--- src/rtl/sym_stream_arbiter.sv ---
// Round-robin arbiter that lends one 2-bit symbol datapath to NREQ requesters, one packet at a time.
// A packet ends on terminator 3 or an idle timeout, followed by a one-cycle datapath clear.
module sym_stream_arbiter #(
    parameter int NREQ    = 2,
    parameter int TIMEOUT = 15,
    parameter int TW      = 4
) (
    input  logic              clk,
    input  logic              reset_n,
    input  logic [NREQ-1:0]   req_valid,
    input  logic [2*NREQ-1:0] req_sym,
    output logic [NREQ-1:0]   req_ready,
    output logic [NREQ-1:0]   grant,
    output logic [1:0]        dp_in,
    output logic              dp_valid,
    output logic              dp_clr,
    output logic              busy,
    output logic              timeout_evt
);

    localparam int            PW       = $clog2(NREQ);
    localparam logic [1:0]    TERM     = 2'd3;
    localparam logic [TW-1:0] CNT_LAST = TW'(TIMEOUT - 1);

    typedef enum logic [1:0] {ST_IDLE, ST_LOCK, ST_FLUSH} state_t;

    state_t          r_state;
    state_t          w_next;
    logic [NREQ-1:0] r_grant;
    logic [PW-1:0]   r_gidx;
    logic [PW-1:0]   r_ptr;
    logic [PW-1:0]   w_pick;
    logic [PW-1:0]   w_ptr_next;
    logic [TW-1:0]   r_idle_cnt;
    logic [1:0]      r_dp_in;
    logic [1:0]      w_sym;
    logic            r_dp_valid;
    logic            r_dp_clr;
    logic            r_timeout;
    logic            w_hs;
    logic            w_stall_last;

    // Nearest valid requester at or after the round-robin pointer; smallest offset is written last.
    always_comb begin
        // NOTE: every always_comb output gets a default first so no path can infer a latch.
        w_pick = r_ptr;
        for (int k = NREQ - 1; k >= 0; k--) begin
            for (int i = 0; i < NREQ; i++) begin
                if (req_valid[i] && (PW'((int'(r_ptr) + k) % NREQ) == PW'(i)))
                    w_pick = PW'(i);
            end
        end
    end

    always_comb begin
        w_sym = 2'd0;
        for (int i = 0; i < NREQ; i++) begin
            if (r_gidx == PW'(i))
                w_sym = req_sym[2*i +: 2];
        end
    end

    assign w_ptr_next = (r_gidx == PW'(NREQ - 1)) ? '0 : r_gidx + PW'(1);

    // State register.
    always_ff @(posedge clk) begin
        // NOTE: sequential state uses non-blocking assignments so every flop samples pre-edge values.
        if (!reset_n) r_state <= ST_IDLE;
        else          r_state <= w_next;
    end

    // Next-state logic.
    always_comb begin
        w_next = r_state;
        case (r_state)
            ST_IDLE:  if (|req_valid) w_next = ST_LOCK;
            ST_LOCK: begin
                if (w_hs && (w_sym == TERM)) w_next = ST_FLUSH;
                else if (w_stall_last)       w_next = ST_FLUSH;
            end
            ST_FLUSH: w_next = ST_IDLE;
            default:  w_next = ST_IDLE;
        endcase
    end

    // Output logic, driven from registers only.
    always_comb begin
        req_ready = r_grant & {NREQ{r_state == ST_LOCK}};
        busy      = (r_state != ST_IDLE);
    end

    assign w_hs         = |(req_valid & req_ready);
    assign w_stall_last = (r_state == ST_LOCK) && !w_hs && (r_idle_cnt == CNT_LAST);

    // Grant, pointer, idle counter and registered datapath outputs.
    always_ff @(posedge clk) begin
        if (!reset_n) begin
            r_grant    <= '0;
            r_gidx     <= '0;
            r_ptr      <= '0;
            r_idle_cnt <= '0;
            r_dp_in    <= 2'd0;
            r_dp_valid <= 1'b0;
            r_dp_clr   <= 1'b0;
            r_timeout  <= 1'b0;
        end else begin
            r_dp_valid <= 1'b0;
            r_dp_clr   <= 1'b0;
            r_timeout  <= 1'b0;
            case (r_state)
                ST_IDLE: begin
                    if (|req_valid) begin
                        r_grant    <= NREQ'(1) << w_pick;
                        r_gidx     <= w_pick;
                        r_idle_cnt <= '0;
                    end
                end
                ST_LOCK: begin
                    if (w_hs) begin
                        r_dp_in    <= w_sym;
                        r_dp_valid <= 1'b1;
                        r_idle_cnt <= '0;
                    end else begin
                        if (r_idle_cnt != CNT_LAST) r_idle_cnt <= r_idle_cnt + TW'(1);
                        if (w_stall_last)           r_timeout  <= 1'b1;
                    end
                end
                ST_FLUSH: begin
                    r_dp_clr <= 1'b1;
                    r_grant  <= '0;
                    r_ptr    <= w_ptr_next;
                end
                default: ;
            endcase
        end
    end

    assign grant       = r_grant;
    assign dp_in       = r_dp_in;
    assign dp_valid    = r_dp_valid;
    assign dp_clr      = r_dp_clr;
    assign timeout_evt = r_timeout;

endmodule

--- config.mk ---
export PLATFORM = ihp-sg13g2
export DESIGN_NAME = sym_stream_arbiter
export DESIGN_NICKNAME = d
export VERILOG_FILES = /design/src/rtl/sym_stream_arbiter.sv
export SDC_FILE = /design/constraint.sdc
export NUM_CORES = 1
export LEC_CHECK = 0
export BUFFER_PORTS_ARGS = -buffer_cell sg13g2_buf_2
export CORE_AREA = 25 25 88 91
export DETAILED_ROUTE_END_ITERATION = 6
export DIE_AREA = 0 0 113 116
export SLEW_MARGIN = 40
export SYNTH_ARGS = -nofsm -noshare
export SYNTH_HDL_FRONTEND = slang
export SYNTH_SLANG_ARGS = --single-unit
--- constraint.sdc ---
create_clock -name clk -period 2.6 [get_ports clk]
set_clock_uncertainty 0.15 [all_clocks]
set_input_delay 0.13 -clock clk [delete_from_list [all_inputs] [get_ports clk]]
set_output_delay 0.13 -clock clk [all_outputs]
set_load 0.1 [all_outputs]
==> results of run 1 <==
## report_power, final
part / switching, mW / internal (mW)
registers: 0.0108 / 0.329
clock network: 0.0505 / 0.0391
logic: 0.0705 / 0.0286
## tightest hold or removal path, cell delays in order
cell     delay (ns)
buf_2          0.07
nand3_1        0.05
a21oi_1        0.06
## per-stage QoR
step | cell area [um2] | hold slack [ns] | utilization (%) | worst slack [ns] | instances
after floorplan | 1500 | 0.0788 | - | 1.25 | 105
after global placement | 1630 | 0.139 | 40.7 | 1.48 | 121
after detailed placement | 1630 | 0.147 | 40.7 | 1.46 | 121
after CTS | 1700 | 0.0164 | 42.4 | 1.35 | 128
after global routing | 1700 | 0.0134 | 42.4 | 1.28 | 128
final | 1700 | 0.0195 | 42.4 | 1.37 | 128
## registers in the layout, summed over array words and instances (netlist names)
register	flops
timeout_evt	1
dp_clr	1
r_gidx	1
r_state	2
dp_valid	1
dp_in	2
r_idle_cnt	4
grant	2
r_ptr	1
## layer usage
layer | up-vias | routed length, um
Metal2 | 272 | 1610
Metal1 | 375 | -
Metal4 | 0 | 18
Metal3 | 8 | 952
Metal5 | - | 0
## cell families after synthesis
family                 count (synthesis)  share of synthesized area [%]
and+or+nand+nor                       42                           25.6
AOI/OAI and AO/OA                     23                           16.1
other                                  1                          0.518
DFF                                   15                           52.5
buffers and inverters                 10                           5.31
## cells in the mapped netlist
library cell,number
nor2b_2,1
nand3_1,5
buf_1,1
a21oi_1,9
or2_2,1
nand2b_1,5
a221oi_1,2
buf_8,1
nor2_1,12
inv_1,8
and2_1,8
a22oi_1,3
nand2_1,3
tiehi,1
nor2b_1,5
o21ai_1,9
dfrbpq_1,15
nor3_1,2
## worst paths after layout
| path | depth (start not counted) | startpoint | slack (ns) | to |
|---|---|---|---|---|
| setup / recovery | 3 | r_state[0]$_SDFFE_PN0P_ | 1.37 | req_ready[1] |
| hold / removal | 3 | req_valid[1] | 0.02 | r_gidx$_SDFFE_PN0P_ |
| setup reg to reg | 4 | r_state[0]$_SDFFE_PN0P_ | 1.45 | r_idle_cnt[2]$_SDFFE_PN0P_ |
| hold reg to reg | 2 | dp_in[1]$_SDFFE_PN0P_ | 0.16 | dp_in[1]$_SDFFE_PN0P_ |
## area by class of cell
cell class / instances / share of cell area [%]
sequential: 15 / 43.2
multi-input combinational: 65 / 34.4
timing repair buffer: 19 / 10.5
tie: 15 / 6.40
clock buffer: 5 / 2.67
inverter: 8 / 2.56
clock inverter: 1 / 0.320
==> impl_metrics.ini, run 1 <==
[clock_tree]
path_clk_slew_ns = 0.05
post-cts-setup-buffers = 0
cts_buffers = 5
htreeDepth = 2
clock-sinks = 15
cts_tree = built
clk_latency_ns = 0.18
cts_root_buffer = buf_2
cts_hold_buf = 1
cts_buffer_depth = 2
postCtsResizedCells = 0

[critical_path]
critPathCaptureType = output pin
critPathLaunchType = flop
worstPathRequired_ns = 2.32
crit_buf_inv = 1
critPathMaxStageDelay_ns = 0.25
cpMaxStageDelayCell = dfrbpq_1
worstPathCellList = nor2b_2 -> and2_1 -> buf_2
crit_path_max_fanout = 7
critPathArrivalTime_ns = 0.95
cp_top_family = simple AND/OR/NAND/NOR gates
critPathKind = flop to output pin

[finish]
final_cell_mix = buf_2, dfrbpq_1, tiehi
syn_to_final_growth_pct = 21.4
drive_above_1_share_pct = 18.8
regArea_um2 = 735
layout.nets = 137
fillCellCount = 269
antenna_cells = 0
multi_input_comb_area_um2 = 584
final_common_cell = buf_2

[status]
status = complete, no violations

[die]
std_cell_rows = 17
start_util_pct = 34.9
die_w_um = 113
coreArea_um2 = 4010
dieArea_um2 = 13100
die_h_um = 116
ios = 18
nWellTaps = 0

[global_route]
grt_max_degree = 9
use_metal2_pct = 8.12
grtUsageTotal_pct = 2.91
antenna_found_initial = 0
grt_util_metal4_pct = 0
grtUsagemetal3_pct = 3.95
grt_pass1_wl_mm = 3.97
top_usage_layer = Metal2
overflow = 0
grt_pass1_vias = 646

[placement]
place.gp.congestion = 0.494
io_buffer_count = 17
dpl.hpwl_mm = 2.09

[sta]
max_freq_mhz = 811
drv_slew = 0
period_share_pct = 47.4
setup_violations = 0
drv_fanout = 0
maxSlewHeadroom_pct = 91.2
fin_crit_ns = 1.23
tightest_slew_ns = 0.220
finalHoldViolations = 0
rsz0062_at_grt = no
final.setup.tns_ns = 0

[route]
avgViaCountPerCell = 5.12
drt_iter0_markers = 73
drc = 0
drtPass1Iterations = 4
wire_per_inst_um = 20.1
vias = 655
antenna_left = 0
wirelength_mm = 2.58

[synthesis]
syn_area_per_cell_um2 = 15.4
synth_top_cell_area_share_pct = 52.5
ys_seq_elements = 15
seq_area_frac_synth_pct = 52.5
synthCells = 91
synth_cell_types = 18
synthesis.area_um2 = 1400
synthTopCellsByArea = dfrbpq_1, nor2_1, a21oi_1
yosysTopAreaCell = dfrbpq_1
yosysWarningCount = 1

[pwr]
p_per_area_nw_per_um2 = 311
total_power_mw = 0.529
p_leak_nw = 146
peakVddDrop_uv = 1110

[hold_path]
hold_class = input pin to flop

[job]
drv_cap = 0
No activity file was read; power rests on OpenSTA's default activity.
==> inputs of run 2 (changes only) <==
==> constraint.sdc (replaced) <==
create_clock -name clk -period 1 [get_ports clk]
set_clock_uncertainty 0.15 [all_clocks]
set_input_delay 0.05 -clock clk [delete_from_list [all_inputs] [get_ports clk]]
set_output_delay 0.05 -clock clk [all_outputs]
set_load 0.1 [all_outputs]
==> impl_metrics.ini, run 2 (synthesized netlist as in run 1, its figures left out) <==
[status]
status = finished, violations left
failed_checks = setup timing

[critical_path]
critPathCaptureType = output pin
r2r-start = grant[0]$_SDFFE_PN0P_
critPathKind = flop to output pin
critPathArrivalTime_ns = 0.83
worstPathRequired_ns = 0.80
reg2reg_setup_slack_ns = 0
timing.rr.end = r_state[0]$_SDFFE_PN0P_
crit_path_max_fanout = 3
critPathLaunchType = flop
reg2reg_depth = 5

[sta]
setup_violations = 3
setup_slack_ns = -0.0344
period_share_pct = 103
fin_crit_ns = 1.03
drv_fanout = 0
max_freq_mhz = 967
final.setup.tns_ns = -0.0616
maxSlewHeadroom_pct = 91.3
tightest_slew_ns = 0.219
drv_slew = 0
finalHoldViolations = 0
rsz0062_at_grt = yes
whs_ns = 0.0320

[route]
drc = 0
drt_iter0_markers = 48
antenna_left = 0
vias = 729
wirelength_mm = 2.87
wire_per_inst_um = 19.5
drtPass1Iterations = 4
avgViaCountPerCell = 4.96

[finish]
antenna_cells = 0
final_cell_mix = buf_2, tiehi, nor2_1
regMostFlops = r_idle_cnt
fillCellCount = 250
final_common_cell = buf_2
instances_no_fill = 147
largest_reg_flops = 4
drive_above_1_share_pct = 29.3
layout.nets = 155
syn_to_final_growth_pct = 41.2

[die]
coreArea_um2 = 4010
die_h_um = 116
std_cell_rows = 17
ios = 18
nWellTaps = 0
die_w_um = 113
dieArea_um2 = 13100
start_util_pct = 34.9

[global_route]
overflow = 0
grt_max_degree = 9
grt_pass1_wl_mm = 4.36
antenna_found_initial = 0
grtUsageTotal_pct = 3.12
grt_pass1_vias = 728

[placement]
placed_cells = 128
dpl.hpwl_mm = 2.03
dp_slack_ns = -0.00988
place.gp.congestion = 0.495
io_buffer_count = 17

[clock_tree]
clk_latency_ns = 0.19
cts_tree = built
path_clk_slew_ns = 0.06
cts_buffers = 5
cts_buffer_depth = 2
clock-sinks = 15
htreeDepth = 2
cts_root_buffer = buf_2

[hold_path]
hold_start = req_sym[1]
hold_class = input pin to flop
min_path_cells = 4
min_to = dp_in[1]$_SDFFE_PN0P_

[job]
drv_cap = 0

[pwr]
p_leak_nw = 135
p_per_area_nw_per_um2 = 754
peakVddDrop_uv = 7870
run 2: changes by cell type in the layout (fill, tap and decap cells not counted), sizes merged:
cell | before | now
dlygate4sd3 | 1 | 5
buf | 23 | 38
run 2: how the worst max path moves through the flow:
stage / startpoint / end / slack (ns) / depth (start not counted)
finish: r_state[0]$_SDFFE_PN0P_ / req_ready[1] / -0.03 / 4
global route: r_state[0]$_SDFFE_PN0P_ / req_ready[0] / -0.09 / 4
CTS: r_state[0]$_SDFFE_PN0P_ / req_ready[0] / -0.01 / 4
detailed placement: r_state[0]$_SDFFE_PN0P_ / r_idle_cnt[2]$_SDFFE_PN0P_ / -0.01 / 4
global placement: grant[0]$_SDFFE_PN0P_ / r_state[1]$_SDFFE_PN0P_ / 0.003 / 5
floorplan: grant[0]$_SDFFE_PN0P_ / r_idle_cnt[2]$_SDFFE_PN0P_ / -0.20 / 5
run 2: power by group:
group / internal (mW) / switching, mW
clock network: 0.113 / 0.144
logic: 0.141 / 0.215
registers: 0.860 / 0.0181
total: 1.11 / 0.377
run 2: critical path: stages (launching register included):
cell      delay, ns
dfrbpq_2       0.21
nor2b_2        0.12
buf_2          0.10
and2_1         0.10
buf_8          0.11
run 2: layout make-up:
class	count	area, um2	share of cell area (%)
Clock buffer	6	52.6	2.66
Sequential cell	15	744	37.6
Multi-Input combinational cell	65	610	30.8
Inverter	8	45.4	2.29
Clock inverter	1	5.44	0.275
Timing Repair Buffer	37	412	20.8
Tie cell	15	109	5.50
run 2: metal layers:
layer / GRT usage (%) / routed length [um] / vias to the layer above
Metal1: - / - / 410
Metal2: 8.30 / 1730 / 303
Metal3: 4.56 / 1070 / 16
Metal4: 0 / 66 / 0
Metal5: 0 / 0 / -
run 2: repair_timing:
| item | CTS | global route |
|---|---|---|
| endpoints found under the setup margin | 6 | 10 |
| gates resized for setup | 12 | 7 |
| setup buffers | 2 | 5 |
| hold buffers | 5 | 0 |
| hold endpoints to repair | 7 | 0 |
| pin swaps | 1 | 6 |
run 2: metrics by stage:
stage	cell area (um2)	power (mW)	utilization (%)
floorplan	1510	1.11	-
global placement	1690	1.16	42.1
detailed placement	1690	1.17	42.1
CTS	1900	1.47	47.4
global route	1980	1.56	49.3
finish	1980	1.49	49.3
==> inputs of run 3 (changes only) <==
--- a/config.mk
+++ b/config.mk
@@ -9,6 +9,7 @@
 export CORE_AREA = 25 25 88 91
 export DETAILED_ROUTE_END_ITERATION = 6
 export DIE_AREA = 0 0 113 116
+export PLACE_DENSITY = 0.63
 export SLEW_MARGIN = 40
 export SYNTH_ARGS = -nofsm -noshare
 export SYNTH_HDL_FRONTEND = slang
==> impl_metrics.ini, run 3 (synthesized netlist as in run 1, its figures left out) <==
[clock_tree]
path_clk_slew_ns = 0.06
cts_tree = built
cts_buffers = 5
clock-sinks = 15
cts_buffer_depth = 2
htreeDepth = 2
clk_latency_ns = 0.19
cts_root_buffer = buf_2

[route]
wirelength_mm = 3.03
drc = 0
drt_iter0_markers = 62
antenna_left = 0
wire_per_inst_um = 20.3
drtPass1Iterations = 4
vias = 764
avgViaCountPerCell = 5.13

[critical_path]
critPathArrivalTime_ns = 0.94
worstPathCellList = nor2b_2 -> buf_1 -> buf_2 -> nor2b_2 -> nand2b_1 -> a21oi_1
cp_top_family = simple AND/OR/NAND/NOR gates
timing.rr.end = dp_in[1]$_SDFFE_PN0P_
critPathMaxStageDelay_ns = 0.19
critPathCaptureType = flop
reg2reg_depth = 6
crit_buf_inv = 2
r2r-start = r_state[0]$_SDFFE_PN0P_
crit_path_max_fanout = 4
critPathLaunchType = flop
worstPathRequired_ns = 0.92
crit_path_frequent_cell = nor2b_2
reg2reg_setup_slack_ns = -0.01
cpMaxStageDelayCell = dfrbpq_2
critPathKind = flop to flop

[die]
start_util_pct = 34.9
dieArea_um2 = 13100
coreArea_um2 = 4010
die_w_um = 113
ios = 18
nWellTaps = 0
std_cell_rows = 17
die_h_um = 116

[sta]
max_freq_mhz = 988
drv_slew = 0
drv_fanout = 0
finalHoldViolations = 0
tightest_slew_ns = 0.217
maxSlewHeadroom_pct = 91.3
rsz0062_at_grt = yes
fin_crit_ns = 1.01
period_share_pct = 101
setup_slack_ns = -0.0124
final.setup.tns_ns = -0.0417
setup_violations = 6

[hold_path]
hold_class = input pin to flop
min_path_cells = 4
min_to = dp_in[1]$_SDFFE_PN0P_
hold_start = req_sym[1]

[placement]
place.gp.congestion = 0.505
dpl.hpwl_mm = 2.17
io_buffer_count = 17

[finish]
largest_reg_flops = 4
regArea_um2 = 744
final_common_cell = buf_2
layout.nets = 157
drive_above_1_share_pct = 28.9
final_cell_mix = buf_2, tiehi, buf_1
syn_to_final_growth_pct = 42.5
antenna_cells = 0
fillCellCount = 248
post-route-util_pct = 49.8
multi_input_comb_area_um2 = 606
regMostFlops = r_idle_cnt

[pwr]
total_power_mw = 1.50
p_per_area_nw_per_um2 = 753
p_leak_nw = 136
peakVddDrop_uv = 10600

[global_route]
grt_pass1_vias = 773
grtUsageTotal_pct = 3.31
grt_pass1_wl_mm = 4.57
antenna_found_initial = 0
grt_max_degree = 9
overflow = 0

[status]
failed_checks = setup timing
status = finished, violations left

[job]
drv_cap = 0
## run 3: layout make-up
type	count	share of cell area [%]
inverter	8	2.27
multi-input combinational	65	30.4
clock buffer	6	2.64
sequential	15	37.3
tie	15	5.45
timing repair buffer	39	21.7
clock inverter	1	0.273
## run 3: worst register-to-register path: cells and delay by family, from the launching register on
kind,cells,stage delay [ns]
and+or+nand+nor,3,0.34
AOI/OAI and AO/OA,1,0.05
buffers and inverters,2,0.16
DFF,1,0.19
## run 3: worst max-delay path by stage
stage                                       endpoint  cells past startpoint  slack [ns]               startpoint
final                          dp_in[1]$_SDFFE_PN0P_                      6       -0.01  r_state[0]$_SDFFE_PN0P_
after global routing                    req_ready[1]                      4       -0.07  r_state[0]$_SDFFE_PN0P_
after floorplan           r_idle_cnt[2]$_SDFFE_PN0P_                      5       -0.20    grant[0]$_SDFFE_PN0P_
after CTS                               req_ready[1]                      4       -0.02  r_state[0]$_SDFFE_PN0P_
after detailed placement  r_idle_cnt[2]$_SDFFE_PN0P_                      4      -0.006  r_state[0]$_SDFFE_PN0P_
after global placement    r_idle_cnt[2]$_SDFFE_PN0P_                      4        0.02  r_state[0]$_SDFFE_PN0P_
## run 3: per-layer routing
| layer | share of wire [%] | GRT usage (%) | wire length (um) | vias to the layer above |
|---|---|---|---|---|
| Metal5 | 0 | 0 | 0 | - |
| Metal4 | 2.8 | 0 | 84 | 0 |
| Metal2 | 61 | 8.76 | 1830 | 330 |
| Metal1 | - | - | - | 415 |
| Metal3 | 37 | 4.87 | 1110 | 19 |
## run 3: what timing repair did
item                       in CTS  in global routing
pin swaps                       1                  4
hold buffers                    4                  0
resized for setup               7                 16
setup buffers                   4                  5
setup endpoints to repair       5                 15
hold endpoints to repair        7                  0
## run 3: power breakdown
part           internal (mW)  total, mW  switching (mW)
combinational          0.143      0.366           0.222
sequential             0.859      0.874          0.0150
clock                  0.113      0.263           0.150
## run 3: per-stage QoR
| stage | hold WS, ns | cells | cell area, um2 | worst slack [ns] |
|---|---|---|---|---|
| 2_1_floorplan | -0.00117 | 105 | 1510 | -0.198 |
| 3_3_place_gp | 0.0969 | 129 | 1700 | 0.0225 |
| 3_5_place_dp | 0.0998 | 129 | 1700 | -0.00565 |
| 4_1_cts | 0.000600 | 144 | 1890 | -0.0208 |
| 5_1_grt | 0.00494 | 149 | 2000 | -0.0700 |
| 6_report | 0.0106 | 149 | 2000 | -0.0124 |
